<file path="src/rtl/fp_add_pipe.sv">
// Pipelined floating-point adder/subtractor with round-to-nearest-even,
// flush-to-zero, special-value handling and a valid/ready handshake.
// Stage 1 unpacks/swaps/aligns, stage 2 adds/subtracts, stage 3
// normalises/rounds/packs into the output registers.
module fp_add_pipe #(
  parameter int EXP_W = 5,
  parameter int MAN_W = 10
) (
  input  logic                   clk,
  input  logic                   rst,
  input  logic                   in_valid,
  output logic                   in_ready,
  input  logic [EXP_W+MAN_W:0]   a,
  input  logic [EXP_W+MAN_W:0]   b,
  input  logic                   op,
  output logic                   out_valid,
  input  logic                   out_ready,
  output logic [EXP_W+MAN_W:0]   c,
  output logic [3:0]             flags
);

  localparam int W = 1 + EXP_W + MAN_W;
  localparam int M = MAN_W + 4;   // {hidden, frac, G, R, S}
  localparam int E = EXP_W + 2;   // internal exponent width
  localparam logic [W-1:0] QNAN      = {1'b0, {EXP_W{1'b1}}, 1'b1, {(MAN_W-1){1'b0}}};
  localparam logic [E-1:0] ALIGN_MAX = E'(MAN_W + 3);
  localparam logic [E-1:0] EXP_ONE   = E'(1);
  localparam logic [E-1:0] EXP_INF   = E'((1 << EXP_W) - 1);

  logic adv;
  assign adv      = ~out_valid | out_ready;
  assign in_ready = adv;

  // ---------------- stage 1 ----------------
  logic             sa, sb, a_zero, b_zero, a_inf, b_inf, a_nan, b_nan;
  logic             eff_sub, swap, x_sign, y_zero;
  logic [EXP_W-1:0] ea, eb, x_exp, y_exp;
  logic [MAN_W-1:0] fa, fb, x_frac, y_frac;
  logic [E-1:0]     d;
  logic [M-1:0]     mx, my, my_al;
  logic [2*M-1:0]   wide;
  logic             spec;
  logic [W-1:0]     spec_c;
  logic [3:0]       spec_f;

  logic             s1_valid, s1_sign, s1_sub, s1_spec;
  logic [E-1:0]     s1_exp;
  logic [M-1:0]     s1_mx, s1_my;
  logic [W-1:0]     s1_spec_c;
  logic [3:0]       s1_spec_f;

  // Unpack, classify, order by magnitude and align the smaller operand.
  always_comb begin
    sa = a[W-1];
    ea = a[W-2:MAN_W];
    fa = a[MAN_W-1:0];
    sb = b[W-1] ^ op;
    eb = b[W-2:MAN_W];
    fb = b[MAN_W-1:0];
    a_zero = (ea == '0);
    b_zero = (eb == '0);
    a_inf  = (ea == '1) && (fa == '0);
    b_inf  = (eb == '1) && (fb == '0);
    a_nan  = (ea == '1) && (fa != '0);
    b_nan  = (eb == '1) && (fb != '0);
    eff_sub = sa ^ sb;
    swap = (b_zero ? '0 : b[W-2:0]) > (a_zero ? '0 : a[W-2:0]);
    if (swap) begin
      x_sign = sb; x_exp = eb; x_frac = fb;
      y_exp  = ea; y_frac = fa; y_zero = a_zero;
    end else begin
      x_sign = sa; x_exp = ea; x_frac = fa;
      y_exp  = eb; y_frac = fb; y_zero = b_zero;
    end
    mx   = {1'b1, x_frac, 3'b000};
    my   = y_zero ? '0 : {1'b1, y_frac, 3'b000};
    d    = {2'b00, x_exp} - {2'b00, y_exp};
    wide = {my, {M{1'b0}}} >> d;
    if (d >= ALIGN_MAX) my_al = {{(M-1){1'b0}}, |my};
    else                my_al = {wide[2*M-1:M+1], wide[M] | (|wide[M-1:0])};

    spec   = 1'b0;
    spec_c = '0;
    spec_f = '0;
    if (a_nan || b_nan) begin
      spec = 1'b1; spec_c = QNAN;
    end else if (a_inf && b_inf) begin
      spec = 1'b1;
      if (eff_sub) begin
        spec_c = QNAN; spec_f = 4'b1000;
      end else begin
        spec_c = {sa, {EXP_W{1'b1}}, {MAN_W{1'b0}}};
      end
    end else if (a_inf) begin
      spec = 1'b1; spec_c = {sa, {EXP_W{1'b1}}, {MAN_W{1'b0}}};
    end else if (b_inf) begin
      spec = 1'b1; spec_c = {sb, {EXP_W{1'b1}}, {MAN_W{1'b0}}};
    end else if (a_zero && b_zero) begin
      spec = 1'b1; spec_c = {sa & sb, {(W-1){1'b0}}};
    end
  end

  // Stage 1 register.
  always_ff @(posedge clk) begin
    if (rst) begin
      s1_valid <= 1'b0;
    end else if (adv) begin
      s1_valid  <= in_valid;
      s1_sign   <= x_sign;
      s1_sub    <= eff_sub;
      s1_exp    <= {2'b00, x_exp};
      s1_mx     <= mx;
      s1_my     <= my_al;
      s1_spec   <= spec;
      s1_spec_c <= spec_c;
      s1_spec_f <= spec_f;
    end
  end

  // ---------------- stage 2 ----------------
  logic [M:0]   sum;
  logic         s2_valid, s2_sign, s2_spec;
  logic [E-1:0] s2_exp;
  logic [M:0]   s2_sum;
  logic [W-1:0] s2_spec_c;
  logic [3:0]   s2_spec_f;

  // Magnitude add or subtract; X is never smaller than aligned Y.
  always_comb begin
    if (s1_sub) sum = {1'b0, s1_mx} - {1'b0, s1_my};
    else        sum = {1'b0, s1_mx} + {1'b0, s1_my};
  end

  // Stage 2 register; exact cancellation forces a positive sign.
  always_ff @(posedge clk) begin
    if (rst) begin
      s2_valid <= 1'b0;
    end else if (adv) begin
      s2_valid  <= s1_valid;
      s2_sign   <= s1_sign & (sum != '0);
      s2_exp    <= s1_exp;
      s2_sum    <= sum;
      s2_spec   <= s1_spec;
      s2_spec_c <= s1_spec_c;
      s2_spec_f <= s1_spec_f;
    end
  end

  // ---------------- stage 3 ----------------
  logic [E-1:0]     lzc, exp_n, exp_r;
  logic [M-1:0]     norm;
  logic [MAN_W+1:0] mant;
  logic [MAN_W-1:0] frac_r;
  logic             rnd, inexact, unf;
  logic [W-1:0]     c_nx;
  logic [3:0]       f_nx;

  // Normalise, round to nearest even, then apply range and special overrides.
  always_comb begin
    lzc = '0;
    for (int unsigned i = 0; i < M; i++) begin
      if (s2_sum[i]) lzc = E'(M - 1 - i);
    end
    if (s2_sum[M]) begin
      norm  = {s2_sum[M:2], s2_sum[1] | s2_sum[0]};
      exp_n = s2_exp + EXP_ONE;
    end else begin
      norm  = s2_sum[M-1:0] << lzc;
      exp_n = s2_exp - lzc;
    end
    rnd     = norm[2] & (norm[1] | norm[0] | norm[3]);
    inexact = |norm[2:0];
    mant    = {1'b0, norm[M-1:3]} + {{(MAN_W+1){1'b0}}, rnd};
    exp_r   = mant[MAN_W+1] ? exp_n + EXP_ONE : exp_n;
    frac_r  = mant[MAN_W+1] ? mant[MAN_W:1] : mant[MAN_W-1:0];
    unf     = exp_n[E-1] || (exp_n == '0);

    c_nx = {s2_sign, exp_r[EXP_W-1:0], frac_r};
    f_nx = {3'b000, inexact};
    if (s2_spec) begin
      c_nx = s2_spec_c;
      f_nx = s2_spec_f;
    end else if (s2_sum == '0) begin
      c_nx = '0;
      f_nx = '0;
    end else if (unf) begin
      c_nx = {s2_sign, {(W-1){1'b0}}};
      f_nx = 4'b0011;
    end else if (exp_r >= EXP_INF) begin
      c_nx = {s2_sign, {EXP_W{1'b1}}, {MAN_W{1'b0}}};
      f_nx = 4'b0101;
    end
  end

  // Output register; c/flags only change when a valid result lands.
  always_ff @(posedge clk) begin
    if (rst) begin
      out_valid <= 1'b0;
      c         <= '0;
      flags     <= '0;
    end else if (adv) begin
      out_valid <= s2_valid;
      if (s2_valid) begin
        c     <= c_nx;
        flags <= f_nx;
      end
    end
  end

endmodule

</file>
<file path="config.mk">
export PLATFORM = asap7
export DESIGN_NAME = fp_add_pipe
export DESIGN_NICKNAME = d
export VERILOG_FILES = /design/src/rtl/fp_add_pipe.sv
export SDC_FILE = /design/constraint.sdc
export NUM_CORES = 1
export LEC_CHECK = 0
export BUFFER_PORTS_ARGS = -buffer_cell BUFx2_ASAP7_75t_R
export CORE_MARGIN = 1
export CORE_UTILIZATION = 45
export CORNER = TC
export DETAILED_ROUTE_END_ITERATION = 7
export GPL_TIMING_DRIVEN = 0
export SETUP_SLACK_MARGIN = 5.0
export SYNTH_ARGS = -nofsm -noshare
export SYNTH_HDL_FRONTEND = slang
export SYNTH_SLANG_ARGS = --single-unit
</file>
<file path="constraint.sdc">
# times in ps, capacitances in fF
create_clock -name clk -period 817 [get_ports clk]
set_input_delay 163.4 -clock clk [delete_from_list [all_inputs] [get_ports clk]]
set_output_delay 163.4 -clock clk [all_outputs]
set_load 3 [all_outputs]
</file>
After elaboration in Yosys (flattened, before gate mapping)
Index checks and enable logic that the tools add are counted.
{ "word_totals": {"input_bits": 37, "elab_cells": 115, "register_bits": 117} }
{ "classes": {"bitwise_logic": 13, "shift": 2, "reduce_logical": 24, "muxes": 44, "n_eq_ne": 2, "addsub": 7, "n_lt_le_gt_ge": 3} }
{ "ops": {"columns": ["operator", "n"], "rows": [
  ["$mux W16", 7],
  ["$mux W7", 15],
  ["$mux W15", 5],
  ["$mux W10", 3],
  ["$mux W14", 2],
  ["$reduce_or A14 Y1", 2],
  ["$shr A28 B7 Y28", 1],
  ["$logic_not A10 Y1", 2],
  ["$reduce_bool A10 Y1", 2],
  ["$add A14 B14 Y15", 1],
  ["$gt A15 B15 Y1", 1],
  ["$logic_not A15 Y1", 1],
  ["$reduce_bool A15 Y1", 1],
  ["$sub A14 B14 Y15", 1],
  ["$shl A14 B7 Y14", 1],
  ["$add A11 B1 Y12", 1],
  ["$mux W4", 3],
  ["$eq A5 B5 Y1 const B", 2],
  ["$logic_not A5 Y1", 2],
  ["$mux W5", 2],
  ["$mux W3", 3],
  ["$add A7 B1 Y7 const B", 1],
  ["$ge A7 B4 Y1 const B", 1],
  ["$ge A7 B5 Y1 const B", 1],
  ["15 further kinds", 34]
]} }

Depth between registers and ports, before layout
Gate-level depths: netlist (run 1).
{ "depth": {"word_depth": 26, "ltp_mapped": 23, "ltp_nobuf": 21} }

Worst setup path before layout (run 1)
OpenSTA, ideal clock, no wires.
{ "synth_path": {"path_kind": "input -> register", "startpoint": "input port b[14]", "endpoint": "register s1_my[6]", "n_path_buf": 3, "path_slack_ps": 166.6, "t_required_ps": 796.3, "cell_stages": 15, "arrival_time_ps": 629.7, "path_cell_list": "OR5x1 > BUFx2 > OA211x2 > AO21x1 > AO22x1 > AO21x1 > BUFx3 > NAND2x1 > AO21x1 > NOR2x1 > XNOR2x2 > BUFx2 > NAND2x1 > OR3x1 > OAI21x1"} }
{ "synth_via": {"elab_chain_len": 6} }
{ "synth_rtl": {"columns": ["item", "line_no", "text"], "rows": [
  ["from (decl)", "14", "input logic [EXP_W+MAN_W:0] b,"],
  ["$logic_not A5 Y1", "61", "b_zero = (eb == '0);"],
  ["$mux W15", "67", "swap = (b_zero ? '0 : b[W-2:0]) > (a_zero ? '0 : a[W-2:0]);"],
  ["$gt A15 B15 Y1", "67", null],
  ["$mux W5 (tied with other cells)", "68", "if (swap) begin"],
  ["$sub A5 B5 Y6 / $mux W14 (equally long branches)", "77, 76", null],
  ["$shr A28 B7 Y28 / $ge A7 B4 Y1 (equally long branches)", "78, 79", null],
  ["to (signal assigned)", "113", "s1_my <= my_al;"],
  ["to (decl)", "48", "logic [M-1:0] s1_mx, s1_my;"]
]} }
Parallel ways exist; a longest one is shown, timed or not.
A chain may end at the register's enable or synchronous reset.

Worst setup path in the final report (run 1)
Same ends and word-level chain as after synthesis.

==> results of run 1 <==
-- layout make-up --
cell class,count,area [µm²]
plain buffers,60,5.12
repair buffers,57,4.16
flip-flops and latches,85,24.8
inverters,109,4.83
well taps,114,3.32
clock inverters,7,1.30
fillers,1408,120
clock buffers,9,0.919
multi-input cells,676,76.5
-- layout by cell type (no fill, tap or decap), types with 21 or more instances in the layout --
cell type,count
INVx1,107
NAND2x1,60
NOR2x1,23
AO32x1,23
OR3x1,40
AND3x1,36
AO21x1,81
OA211x2,47
AOI21x1,44
AO22x1,21
DFFHQNx1,85
AND2x2,38
XNOR2x2,29
BUFx2,96
OA21x2,52
OAI21x1,23
-- registers in the layout (all words and copies together), names as in the netlist, 3 cells and up --
| signal | flops |
|---|---|
| c | 16 |
| flags | 4 |
| s1_exp | 5 |
| s1_mx | 10 |
| s1_my | 14 |
| s1_spec_c | 3 |
| s2_exp | 5 |
| s2_spec_c | 3 |
| s2_sum | 15 |
-- worst register-to-register path, delay by kind of cell, from the launching register on --
kind / cells / stage delay [ps]
AOI/OAI and AO/OA: 7 / 205
and+or+nand+nor: 4 / 125
buffers and inverters: 5 / 108
adders and majority gates: 3 / 89
DFF: 1 / 85
-- cells in the mapped netlist (10+ instances only) --
master,number
DFFHQNx1,85
AO22x1,21
XNOR2x2,29
AND4x1,15
AO32x1,23
AO211x2,14
AOI21x1,44
OA211x2,47
OR3x1,40
FAx1,10
OAI21x1,23
AND2x2,38
NOR2x1,23
BUFx3,15
AND3x1,36
BUFx2,39
OR4x1,11
INVx1,107
OA21x2,52
MAJx2,19
NAND2x1,60
OR2x2,19
AO21x1,81
-- power groups by stage --
stage	logic [mW]	registers (mW)	clock network [mW]
final	0.397	0.190	0.0816
after floorplan	0.351	0.190	0
after CTS	0.397	0.190	0.0828
after global placement	0.397	0.195	0
after global routing	0.415	0.192	0.0867
after detailed placement	0.397	0.195	0
-- worst paths after layout --
kind                                     end         start  cells past startpoint  slack [ps]
worst max-delay path                s1_my[6]         b[14]                     16         155
worst min-delay path            s1_spec_c[9]  s1_spec_c[9]                      1          52
worst max register to register         c[11]     s2_sum[6]                     19         192
worst min register to register  s1_spec_c[9]  s1_spec_c[9]                      1          52
-- through the flow --
stage          cell area [µm²]  util, %  std cells  power, mW
5_1_grt                    121     50.2       1117      0.693
6_report                   121     50.2       1117      0.669
3_3_place_gp               119     49.2       1101      0.592
4_1_cts                    121     50.2       1117      0.670
2_1_floorplan              111        -        930      0.540
3_5_place_dp               119     49.2       1101      0.592
-- per-layer routing --
metal	up-vias	part of all wire, %
M7	-	0
M6	0	0
M5	0	1.6
M4	45	6.6
M3	417	54
M2	4780	38
M1	3480	-
-- cells by family (layout without fill, tap and decap cells) --
family / after synthesis / in the layout / share of synthesized area [%]
buf+inv: 169 / 242 / 8.94
simple gates: 264 / 264 / 22.1
xor+xnor: 38 / 38 / 5.48
compound gates: 345 / 345 / 37.1
flops: 85 / 85 / 22.3
fa+ha+maj: 29 / 29 / 4.08
==> summary.md, run 1 <==
| Metric | Value |
|---|---|
| Buf+Inv Stages, Crit Path | `4` |
| DP HPWL | `2170 µm` |
| PD cells | `5530 mW/mm²` |
| Total wire length | `2680 µm` |
| Num CTS Buffers | `9` |
| Critical-path maximum fanout | `10` |
| GR M3 Demand/Resource | `22.8%` |
| Ys async rst share | `0%` |
| Sequential area share after synthesis | `22.3%` |
| Total number of vias | `8,722` |
| Largest cells by area after synthesis | `DFFHQNx1 22%, AO21x1 6.4%, OA211x2 4.9%, OA21x2 4.8%, NAND2x1 4.7%` |
| VDD IR max | `0.00162 V` |
| Tot GR Track Use | `10.1%` |
| Critical path class | `input port to flip-flop` |
| Clock Sinks | `85` |
| Hold crit path type | `flip-flop to flip-flop` |
| Cells after Synth | `930` |
| Outcome | `complete, no violations` |
| Slew Viols, Final | `0` |
| Synth Flop Type | `DFFHQNx1` |
| Yosys top cell by area | `DFFHQNx1` |
| Critical path's slowest cell | `OR5x1` |
| DRC viols | `0` |
| Synthesized cell area | `111 µm²` |
| M3 routed WL | `1440 µm` |
| IO buf count | `57` |
| Net Sw Frac | `42.0%` |
| CP Data Required Time | `869 ps` |
| Final worst slack | `155 ps` |
| Die ar. | `314 µm²` |
| Diodes inserted | `0` |
| Fraction of layout cells with a size suffix above 1 | `38.0%` |
| Clock power share | `12.2%` |
| Post-CTS sizing | `0` |
| Total core area | `241 µm²` |
| Hold buffers post-CTS | `0` |
| M2 WL | `1020 µm` |
| Setup TNS | `0 ps` |
| P_int | `0.387 mW` |
| CTS tree | `built` |
| Final cycle utilization of the critical path | `81.0%` |
| First-pass GRT wire length | `4180 µm` |
| Delay-heaviest family, CP | `simple AND/OR/NAND/NOR gates` |
| Synthesized area per cell | `0.120 µm²` |
| Largest net degree at the start of global routing | `19` |
| Initial Util | `46.1%` |
| Synthesized Nets | `977` |
| Post-layout minimum cycle time | `662 ps` |
| CP peak stage delay | `70 ps` |
| Max-capacitance violation count | `0` |
| Register bit total from synthesis | `85` |
| Global route overflow | `0` |
| Final Hold Fails | `0` |
| Vias in the first global route | `7,902` |
| CP Data Arrival Time | `714 ps` |
| Clock Path Buffers | `2` |
| RSZ-0062 raised after global routing | `false` |
| Comb pwr share | `59.4%` |
| Post-synth top area share | `22.3%` |
| Initial drt markers | `190` |
| Synth Warn # | `1` |
| Worst skew pair latency | `68 ps` |
| M4 Usage GRT | `1.86%` |
| Grt peak-use layer | `M3` |
| P_sw | `0.281 mW` |
| Type of element launching the critical path | `input port` |
| # setup viols final | `0` |
| Pre-CTS setup slack | `87.6 ps` |
| Synth cell types | `46` |
| Detail Route Antenna Nets | `0` |
| Slew headroom | `72.0%` |
| Row cnt | `57` |
| Fmax | `1510 MHz` |
| Die W | `17.7 µm` |
| Worst path cell trace | `BUFx2 > OR5x1 > BUFx2 > OA211x2 > AO21x1 > AO22x1 > AO21x1 > BUFx3 > NAND2x1 > AO21x1 > NOR2x1 > XNOR2x2 > BUFx2 > NAND2x1 > OR3x1 > OAI21x1` |
| Measured slew at the worst slew-check pin | `89.6 ps` |
| I/O pins | `59` |
| Final RePlAce weighted congestion | `0.601` |
| Post-DR vias/cell | `7.81` |
| M2 global-route usage | `22.4%` |
| Clk_skew | `5.67 ps` |
| M4 WL | `177 µm` |
| Reg power frac | `28.4%` |
| CTS root buffer | `BUFx4` |
| Initial DRT Pass Iterations | `6` |
| Die Ht | `17.7 µm` |
| Post CTS Setup Buffer Count | `0` |
| Wire length per cell | `2.40 µm` |
| Static leakage power | `97.3 nW` |
| CTS clk-pin slew, worst paths | `33 ps` |
| CTS H-Tree Depth | `3` |
| Final Net Count | `1,045` |
| Final hold slack | `51.5 ps` |
| Synthesis-to-finish area growth | `8.72%` |
| Crit path capture type | `flip-flop` |
(Power assumes the default switching activity.)
==> run 2: changes to the inputs <==
--- a/config.mk
+++ b/config.mk
@@ -5,12 +5,14 @@
 export SDC_FILE = /design/constraint.sdc
 export NUM_CORES = 1
 export LEC_CHECK = 0
+export ABC_AREA = 1
 export BUFFER_PORTS_ARGS = -buffer_cell BUFx2_ASAP7_75t_R
 export CORE_MARGIN = 1
 export CORE_UTILIZATION = 45
 export CORNER = TC
 export DETAILED_ROUTE_END_ITERATION = 7
 export GPL_TIMING_DRIVEN = 0
+export PLACE_DENSITY = 0.66
 export SETUP_SLACK_MARGIN = 5.0
 export SYNTH_ARGS = -nofsm -noshare
 export SYNTH_HDL_FRONTEND = slang
==> constraint.sdc (replaced) <==
# times in ps, capacitances in fF
create_clock -name clk -period 576 [get_ports clk]
set_input_delay 115.2 -clock clk [delete_from_list [all_inputs] [get_ports clk]]
set_output_delay 115.2 -clock clk [all_outputs]
set_load 3 [all_outputs]
==> summary.md, run 2 <==
| Metric | Value |
|---|---|
| Clock Sinks | `85 (unchanged)` |
| Slew Viols, Final | `0 (unchanged)` |
| Post-DR vias/cell | `6.67 (was 7.81)` |
| CTS clk-pin slew, worst paths | `28 ps (was 33 ps)` |
| FF-to-FF setup slack | `-38 ps (was 192 ps)` |
| CP peak stage delay | `61 ps (was 70 ps)` |
| VDD IR max | `0.00719 V (was 0.00162 V)` |
| Biggest regs | `c: 16 flops, s2_sum: 15 flops, s1_my: 14 flops (unchanged)` |
| Measured slew at the worst slew-check pin | `94.1 ps (was 89.6 ps)` |
| Tot GR Track Use | `8.78% (was 10.1%)` |
| Initial drt markers | `187 (was 190)` |
| Most instantiated cells after synthesis | `156 x INVx1, 156 x NOR2x1, 121 x AO21x1 (was 107 x INVx1, 85 x DFFHQNx1, 81 x AO21x1)` |
| CTS H-Tree Depth | `3 (unchanged)` |
| # setup viols final | `6 (was 0)` |
| Total wire length | `2480 µm (was 2680 µm)` |
| CTS tree | `built (unchanged)` |
| Diodes inserted | `0 (unchanged)` |
| DRC viols | `0 (unchanged)` |
| Register bit total from synthesis | `85 (unchanged)` |
| Crit path capture type | `flip-flop (unchanged)` |
| First-pass GRT wire length | `3950 µm (was 4180 µm)` |
| Sequential area share after synthesis | `20.4% (was 22.3%)` |
| Worst r2r dst | `s2_sign (was c[11])` |
| Wire length per cell | `1.85 µm (was 2.40 µm)` |
| Synth cell types | `46 (unchanged)` |
| Largest net degree at the start of global routing | `16 (was 19)` |
| Commonest non-fill, non-tap cell in the layout | `NOR2x1 (was INVx1)` |
| Post-synth top area share | `20.4% (was 22.3%)` |
| Largest cells by area after synthesis | `DFFHQNx1 20%, NOR2x1 11%, OAI21x1 9.2%, AO21x1 8.7%, NAND2x1 6.8% (was DFFHQNx1 22%, AO21x1 6.4%, OA211x2 4.9%, OA21x2 4.8%, NAND2x1 4.7%)` |
| Final Hold Fails | `0 (unchanged)` |
| Worst Hold Path EP | `s2_spec_c[9] (was s1_spec_c[9])` |
| Die Ht | `18.5 µm (was 17.7 µm)` |
| Synthesized cell area | `122 µm² (was 111 µm²)` |
| Die ar. | `340 µm² (was 314 µm²)` |
| Final cycle utilization of the critical path | `107%` |
| Initial Util | `45.8% (was 46.1%)` |
| Register with the most flip-flops | `c (unchanged)` |
| Slew headroom | `70.6% (was 72.0%)` |
| Vias in the first global route | `8,207 (was 7,902)` |
| Min-delay src | `s2_spec_c[9] (was s1_spec_c[9])` |
| FF-to-FF path depth | `22 (was 19)` |
| Synthesized Nets | `1,135 (was 977)` |
| Outcome | `finished with violations (was complete, no violations)` |
| Critical-path maximum fanout | `2 (was 10)` |
| Global route overflow | `0 (unchanged)` |
| Initial DRT Pass Iterations | `4 (was 6)` |
| Synth Flop Type | `DFFHQNx1 (unchanged)` |
| Total number of vias | `8,921 (was 8,722)` |
| Fmax | `1630 MHz` |
| Worst path cell trace | `XOR2x2 > NOR2x1 > AO21x1 > FAx1 > INVx1 > MAJx2 > FAx1 > INVx1 > AO21x1 > AO21x1 > AO21x1 > MAJx2 > FAx1 > NOR2x1 > AO21x1 > INVx1 > AND3x1 > AND5x1 > AND4x1 > AND3x1 > OR3x1 > OAI21x1 (was BUFx2 > OR5x1 > BUFx2 > OA211x2 > AO21x1 > AO22x1 > AO21x1 > BUFx3 > NAND2x1 > AO21x1 > NOR2x1 > XNOR2x2 > BUFx2 > NAND2x1 > OR3x1 > OAI21x1)` |
| Row cnt | `60 (was 57)` |
| Synth Warn # | `1 (unchanged)` |
| Final hold slack | `50.2 ps (was 51.5 ps)` |
| DP HPWL | `2040 µm (was 2170 µm)` |
| Type of element launching the critical path | `flip-flop (was input port)` |
| Failing checks | `setup timing` |
| Top cell by count, worst path | `AO21x1` |
| Clk_skew | `5.43 ps (was 5.67 ps)` |
| Final worst slack | `-38.2 ps (was 155 ps)` |
| CTS root buffer | `BUFx4 (unchanged)` |
| Hold crit path type | `flip-flop to flip-flop (unchanged)` |
| Most frequent cells in the layout | `154 x NOR2x1, 150 x INVx1, 120 x AO21x1, 96 x OAI21x1, 94 x NAND2x1 (was 107 x INVx1, 96 x BUFx2, 85 x DFFHQNx1, 81 x AO21x1, 60 x NAND2x1)` |
| Yosys top cell by area | `DFFHQNx1 (unchanged)` |
| Setup TNS | `-41.8 ps (was 0 ps)` |
| Largest register FFs | `16 (unchanged)` |
| R2R Path Start | `s1_mx[3] (was s2_sum[6])` |
| Fraction of layout cells with a size suffix above 1 | `29.0% (was 38.0%)` |
| Final Net Count | `1,259 (was 1,045)` |
| Critical path's slowest cell | `DFFHQNx1 (was OR5x1)` |
| Final Total Pwr | `1.44 mW (was 0.669 mW)` |
| Final RePlAce weighted congestion | `0.555 (was 0.601)` |
| I/O pins | `59 (unchanged)` |
| Ys async rst share | `0% (unchanged)` |
| Final design utilization | `51.9% (was 50.2%)` |
| Critical path class | `flip-flop to flip-flop (was input port to flip-flop)` |
| Worst Hold Depth | `1 (unchanged)` |
| Num CTS Buffers | `9 (unchanged)` |
| Die W | `18.5 µm (was 17.7 µm)` |
| Static leakage power | `113 nW (was 97.3 nW)` |
| Synthesized area per cell | `0.112 µm² (was 0.120 µm²)` |
| Worst skew pair latency | `66 ps (was 68 ps)` |
| PD cells | `10,400 mW/mm² (was 5530 mW/mm²)` |
| IO buf count | `57 (unchanged)` |
| Clock Path Buffers | `2 (unchanged)` |
| RSZ-0062 raised after global routing | `true (was false)` |
| Detail Route Antenna Nets | `0 (unchanged)` |
| Cells after Synth | `1,088 (was 930)` |
| Post-layout minimum cycle time | `614 ps` |
| Max-capacitance violation count | `0 (unchanged)` |
| Total core area | `266 µm² (was 241 µm²)` |
| CP Data Arrival Time | `675 ps (was 714 ps)` |
| Synthesis-to-finish area growth | `13.3% (was 8.72%)` |
| CP Data Required Time | `636 ps (was 869 ps)` |
[run 2: power breakdown]
| group | internal (mW) | total [mW] | switching, mW |
|---|---|---|---|
| sequential | 0.233 | 0.267 | 0.0341 |
| clock | 0.0707 | 0.136 | 0.0657 |
| combinational | 0.462 | 1.04 | 0.576 |
| total | 0.765 | 1.44 | 0.676 |
[run 2: final cells by class]
| class | count | area (µm²) |
|---|---|---|
| sequential | 85 | 24.8 |
| multi-input combinational | 784 | 84.0 |
| tap | 120 | 3.50 |
| buffer | 50 | 6.18 |
| clock buffer | 13 | 1.97 |
| fill | 1471 | 128 |
| inverter | 171 | 7.96 |
| clock inverter | 3 | 0.539 |
| timing repair buffer | 111 | 9.05 |
[run 2: through the flow]
step                      worst slack, ps  cells  area (µm²)
after floorplan                     -11.0   1088         122
after global placement              -60.7   1265         130
after detailed placement            -62.4   1265         130
after CTS                           -37.0   1303         135
after global routing                -63.7   1337         138
final                               -38.2   1337         138
[run 2: cell families (layout without fill, tap and decap cells)]
logic type      Yosys count  count (layout)  share of synthesized area, %
compound gates          346             346                          30.7
buf+inv                 221             348                          11.1
fa+ha+maj                17              17                          2.43
simple gates            381             383                          30.4
flops                    85              85                          20.4
xor+xnor                 38              38                          5.03
[run 2: timing repair]
action	CTS	global route
resized for setup	11	8
hold buffers	0	0
setup buffers	20	32
pin swaps	20	32
cloned	2	2
endpoints found under the setup margin	18	30
[run 2: how the worst max path moves through the flow]
| stage | start | end | slack [ps] | cells past startpoint |
|---|---|---|---|---|
| after global routing | s1_mx[3] | s2_sign | -64 | 22 |
| after floorplan | s1_mx[3] | s2_sign | -11 | 22 |
| after global placement | a[13] | s1_my[0] | -61 | 23 |
| after CTS | s1_mx[3] | s2_sign | -37 | 22 |
| final | s1_mx[3] | s2_sign | -38 | 22 |
| after detailed placement | a[13] | s1_my[0] | -62 | 23 |
[run 2: layer usage]
| layer | up-vias | wire, µm | GRT usage, % |
|---|---|---|---|
| M1 | 3740 | - | - |
| M4 | 41 | 149 | 1.72 |
| M7 | - | 0 | 0 |
| M5 | 0 | 30 | 1.38 |
| M6 | 0 | 0 | 0 |
| M3 | 289 | 1320 | 19.3 |
| M2 | 4851 | 978 | 19.9 |
[run 2: worst max-delay path: cells and delay by family (launching register included)]
kind / cells / cell delay (ps)
xor gates and xnor gates: 1 / 41
DFF: 1 / 61
and+or+nand+nor: 7 / 169
buffers and inverters: 3 / 46
AOI/OAI and AO/OA: 6 / 133
adders and majority gates: 5 / 157
==> run 3: changes to the inputs <==
--- a/config.mk
+++ b/config.mk
@@ -7,6 +7,7 @@
 export LEC_CHECK = 0
 export ABC_AREA = 1
 export BUFFER_PORTS_ARGS = -buffer_cell BUFx2_ASAP7_75t_R
+export CORE_ASPECT_RATIO = 1.5
 export CORE_MARGIN = 1
 export CORE_UTILIZATION = 45
 export CORNER = TC
==> summary.md, run 3 (same netlist as run 2, synthesis figures left out) <==
| Metric | Value |
|---|---|
| Outcome | `finished with violations (unchanged)` |
| Failing checks | `setup timing (unchanged)` |
| Largest net degree at the start of global routing | `17 (was 16)` |
| Final Net Count | `1,250 (was 1,259)` |
| Initial DRT Pass Iterations | `4 (unchanged)` |
| # setup viols final | `1 (was 6)` |
| RSZ-0062 raised after global routing | `true (unchanged)` |
| FF-to-FF setup slack | `-37 ps (was -38 ps)` |
| Register with the most flip-flops | `c (unchanged)` |
| GR M3 Demand/Resource | `25.1% (was 19.3%)` |
| Type of element launching the critical path | `flip-flop (unchanged)` |
| Pre-CTS setup slack | `-66.4 ps (was -62.4 ps)` |
| Num CTS Buffers | `9 (unchanged)` |
| Hold crit path type | `flip-flop to flip-flop (unchanged)` |
| # fillers | `1,496 (was 1,471)` |
| M2 global-route usage | `15.7% (was 19.9%)` |
| Fmax | `1630 MHz (about the same)` |
| DRC viols | `0 (unchanged)` |
| Fraction of layout cells with a size suffix above 1 | `29.1% (was 29.0%)` |
| Most frequent cells in the layout | `153 x NOR2x1, 148 x INVx1, 120 x AO21x1, 96 x OAI21x1, 92 x NAND2x1 (was 154 x NOR2x1, 150 x INVx1, 120 x AO21x1, 96 x OAI21x1, 94 x NAND2x1)` |
| I/O pins | `59 (unchanged)` |
| Slew Viols, Final | `0 (unchanged)` |
| Post-route insts no fill | `1,356 (was 1,337)` |
| Vias in the first global route | `8,374 (was 8,207)` |
| Largest register FFs | `16 (unchanged)` |
| Post-layout minimum cycle time | `613 ps (was 614 ps)` |
| Final worst slack | `-37.4 ps (was -38.2 ps)` |
| Crit path capture type | `flip-flop (unchanged)` |
| Hold buffers post-CTS | `0 (unchanged)` |
| Max-capacitance violation count | `0 (unchanged)` |
| Commonest non-fill, non-tap cell in the layout | `NOR2x1 (unchanged)` |
| PD cells | `10,400 mW/mm² (about the same)` |
| IO buf count | `57 (unchanged)` |
| Static leakage power | `113 nW (about the same)` |
| M4 Usage GRT | `1.25% (was 1.72%)` |
| Global route overflow | `0 (unchanged)` |
| DP HPWL | `2200 µm (was 2040 µm)` |
| Register area | `24.8 µm² (unchanged)` |
| Slew headroom | `66.9% (was 70.6%)` |
| Detail Route Antenna Nets | `0 (unchanged)` |
| Final RePlAce weighted congestion | `0.552 (was 0.555)` |
| Placed cells | `1,293 (was 1,265)` |
| CTS root buffer | `BUFx4 (unchanged)` |
| Final Hold Fails | `0 (unchanged)` |
| Critical path class | `flip-flop to flip-flop (unchanged)` |
| Synthesis-to-finish area growth | `13.7% (was 13.3%)` |
| VDD IR max | `0.00258 V (was 0.00719 V)` |
| CTS tree | `built (unchanged)` |
| Initial Util | `45.5% (was 45.8%)` |
| Die ar. | `342 µm² (was 340 µm²)` |
| Row cnt | `74 (was 60)` |
| Total wire length | `2600 µm (was 2480 µm)` |
| Tot GR Track Use | `9.40% (was 8.78%)` |
| Clock Path Buffers | `2 (unchanged)` |
| Post-DR vias/cell | `6.45 (was 6.67)` |
| Multi-input logic area | `84.4 µm² (was 84.0 µm²)` |
| Final hold slack | `50.1 ps (was 50.2 ps)` |
| Wire length per cell | `1.92 µm (was 1.85 µm)` |
| CTS H-Tree Depth | `3 (unchanged)` |
| Critical-path maximum fanout | `2 (unchanged)` |
| Initial drt markers | `129 (was 187)` |
| Clock Sinks | `85 (unchanged)` |
| Worst skew pair latency | `68 ps (was 66 ps)` |
| Final cycle utilization of the critical path | `107% (about the same)` |
| Grt peak-use layer | `M3 (was M2)` |
| Total core area | `268 µm² (was 266 µm²)` |
| CP Data Required Time | `640 ps (was 636 ps)` |
| First-pass GRT wire length | `4120 µm (was 3950 µm)` |
| CTS clk-pin slew, worst paths | `30 ps (was 28 ps)` |
| CP Data Arrival Time | `678 ps (was 675 ps)` |
| Total number of vias | `8,742 (was 8,921)` |
| Biggest regs | `c: 16 flops, s2_sum: 15 flops, s1_my: 14 flops (unchanged)` |
| Measured slew at the worst slew-check pin | `106 ps (was 94.1 ps)` |
| Die Ht | `22.1 µm (was 18.5 µm)` |
| Diodes inserted | `0 (unchanged)` |
| Final design utilization | `51.8% (was 51.9%)` |
| Die W | `15.4 µm (was 18.5 µm)` |
| Clk_skew | `6.15 ps (was 5.43 ps)` |
==> run 3: cell type report <==
class	count	share of cell area, %
repair buffers	103	6.10
clock inverters	5	0.547
clock buffers	11	1.13
inverters	171	5.81
plain buffers	50	4.44
flip-flops and latches	85	17.9
well taps	148	3.12
multi-input cells	783	60.9
==> run 3: what timing repair did <==
action / CTS / global route
setup buffers: 27 / 17
cloned: 2 / 1
endpoints found under the setup margin: 19 / 32
pin swaps: 28 / 39
resized for setup: 14 / 21
endpoints found under the hold margin: 0 / 0
==> run 3: where the power goes <==
part	total, mW	internal (mW)	switching (mW)
Combinational	1.04	0.457	0.585
Clock	0.127	0.0586	0.0684
Sequential	0.267	0.232	0.0342
Total	1.44	0.748	0.688
==> run 3: metal layers <==
metal / vias up / wire, µm
M1: 3721 / -
M4: 45 / 83
M7: - / 0
M2: 4754 / 815
M3: 222 / 1640
M6: 0 / 0
M5: 0 / 59
==> run 3: per-stage QoR <==
step                power, mW  TNS (ps)  instance area (µm²)
floorplan                1.13     -23.8                  122
detailed placement       1.23     -1594                  131
global route             1.49      -303                  138
CTS                      1.41     -36.8                  136
finish                   1.44     -37.4                  138
global placement         1.23     -1495                  131
==> run 3: path summary, 6_finish.rpt <==
| kind | startpoint | end | cells after the start |
|---|---|---|---|
| max reg2reg | s1_my[2] | s2_sign | 23 |
| min reg2reg | s2_spec_c[9] | s2_spec_c[9] | 1 |
| max | s1_my[2] | s2_sign | 23 |
| min | s2_spec_c[9] | s2_spec_c[9] | 1 |
==> run 3: critical path, stage by stage, from the launching register on <==
cell and delay (ps):
DFFHQNx1 60, INVx1 17, OR3x1 22, NOR2x1 16, AO21x1 27, FAx1 28, INVx1 14, MAJx2 31
FAx1 23, INVx1 17, AO21x1 24, AO21x1 23, AO21x1 22, MAJx2 30, FAx1 45, NOR2x1 16
AO21x1 29, INVx1 11, AND3x1 23, AND5x1 37, AND4x1 33, AND3x1 29, OR3x1 20, OAI21x1 11
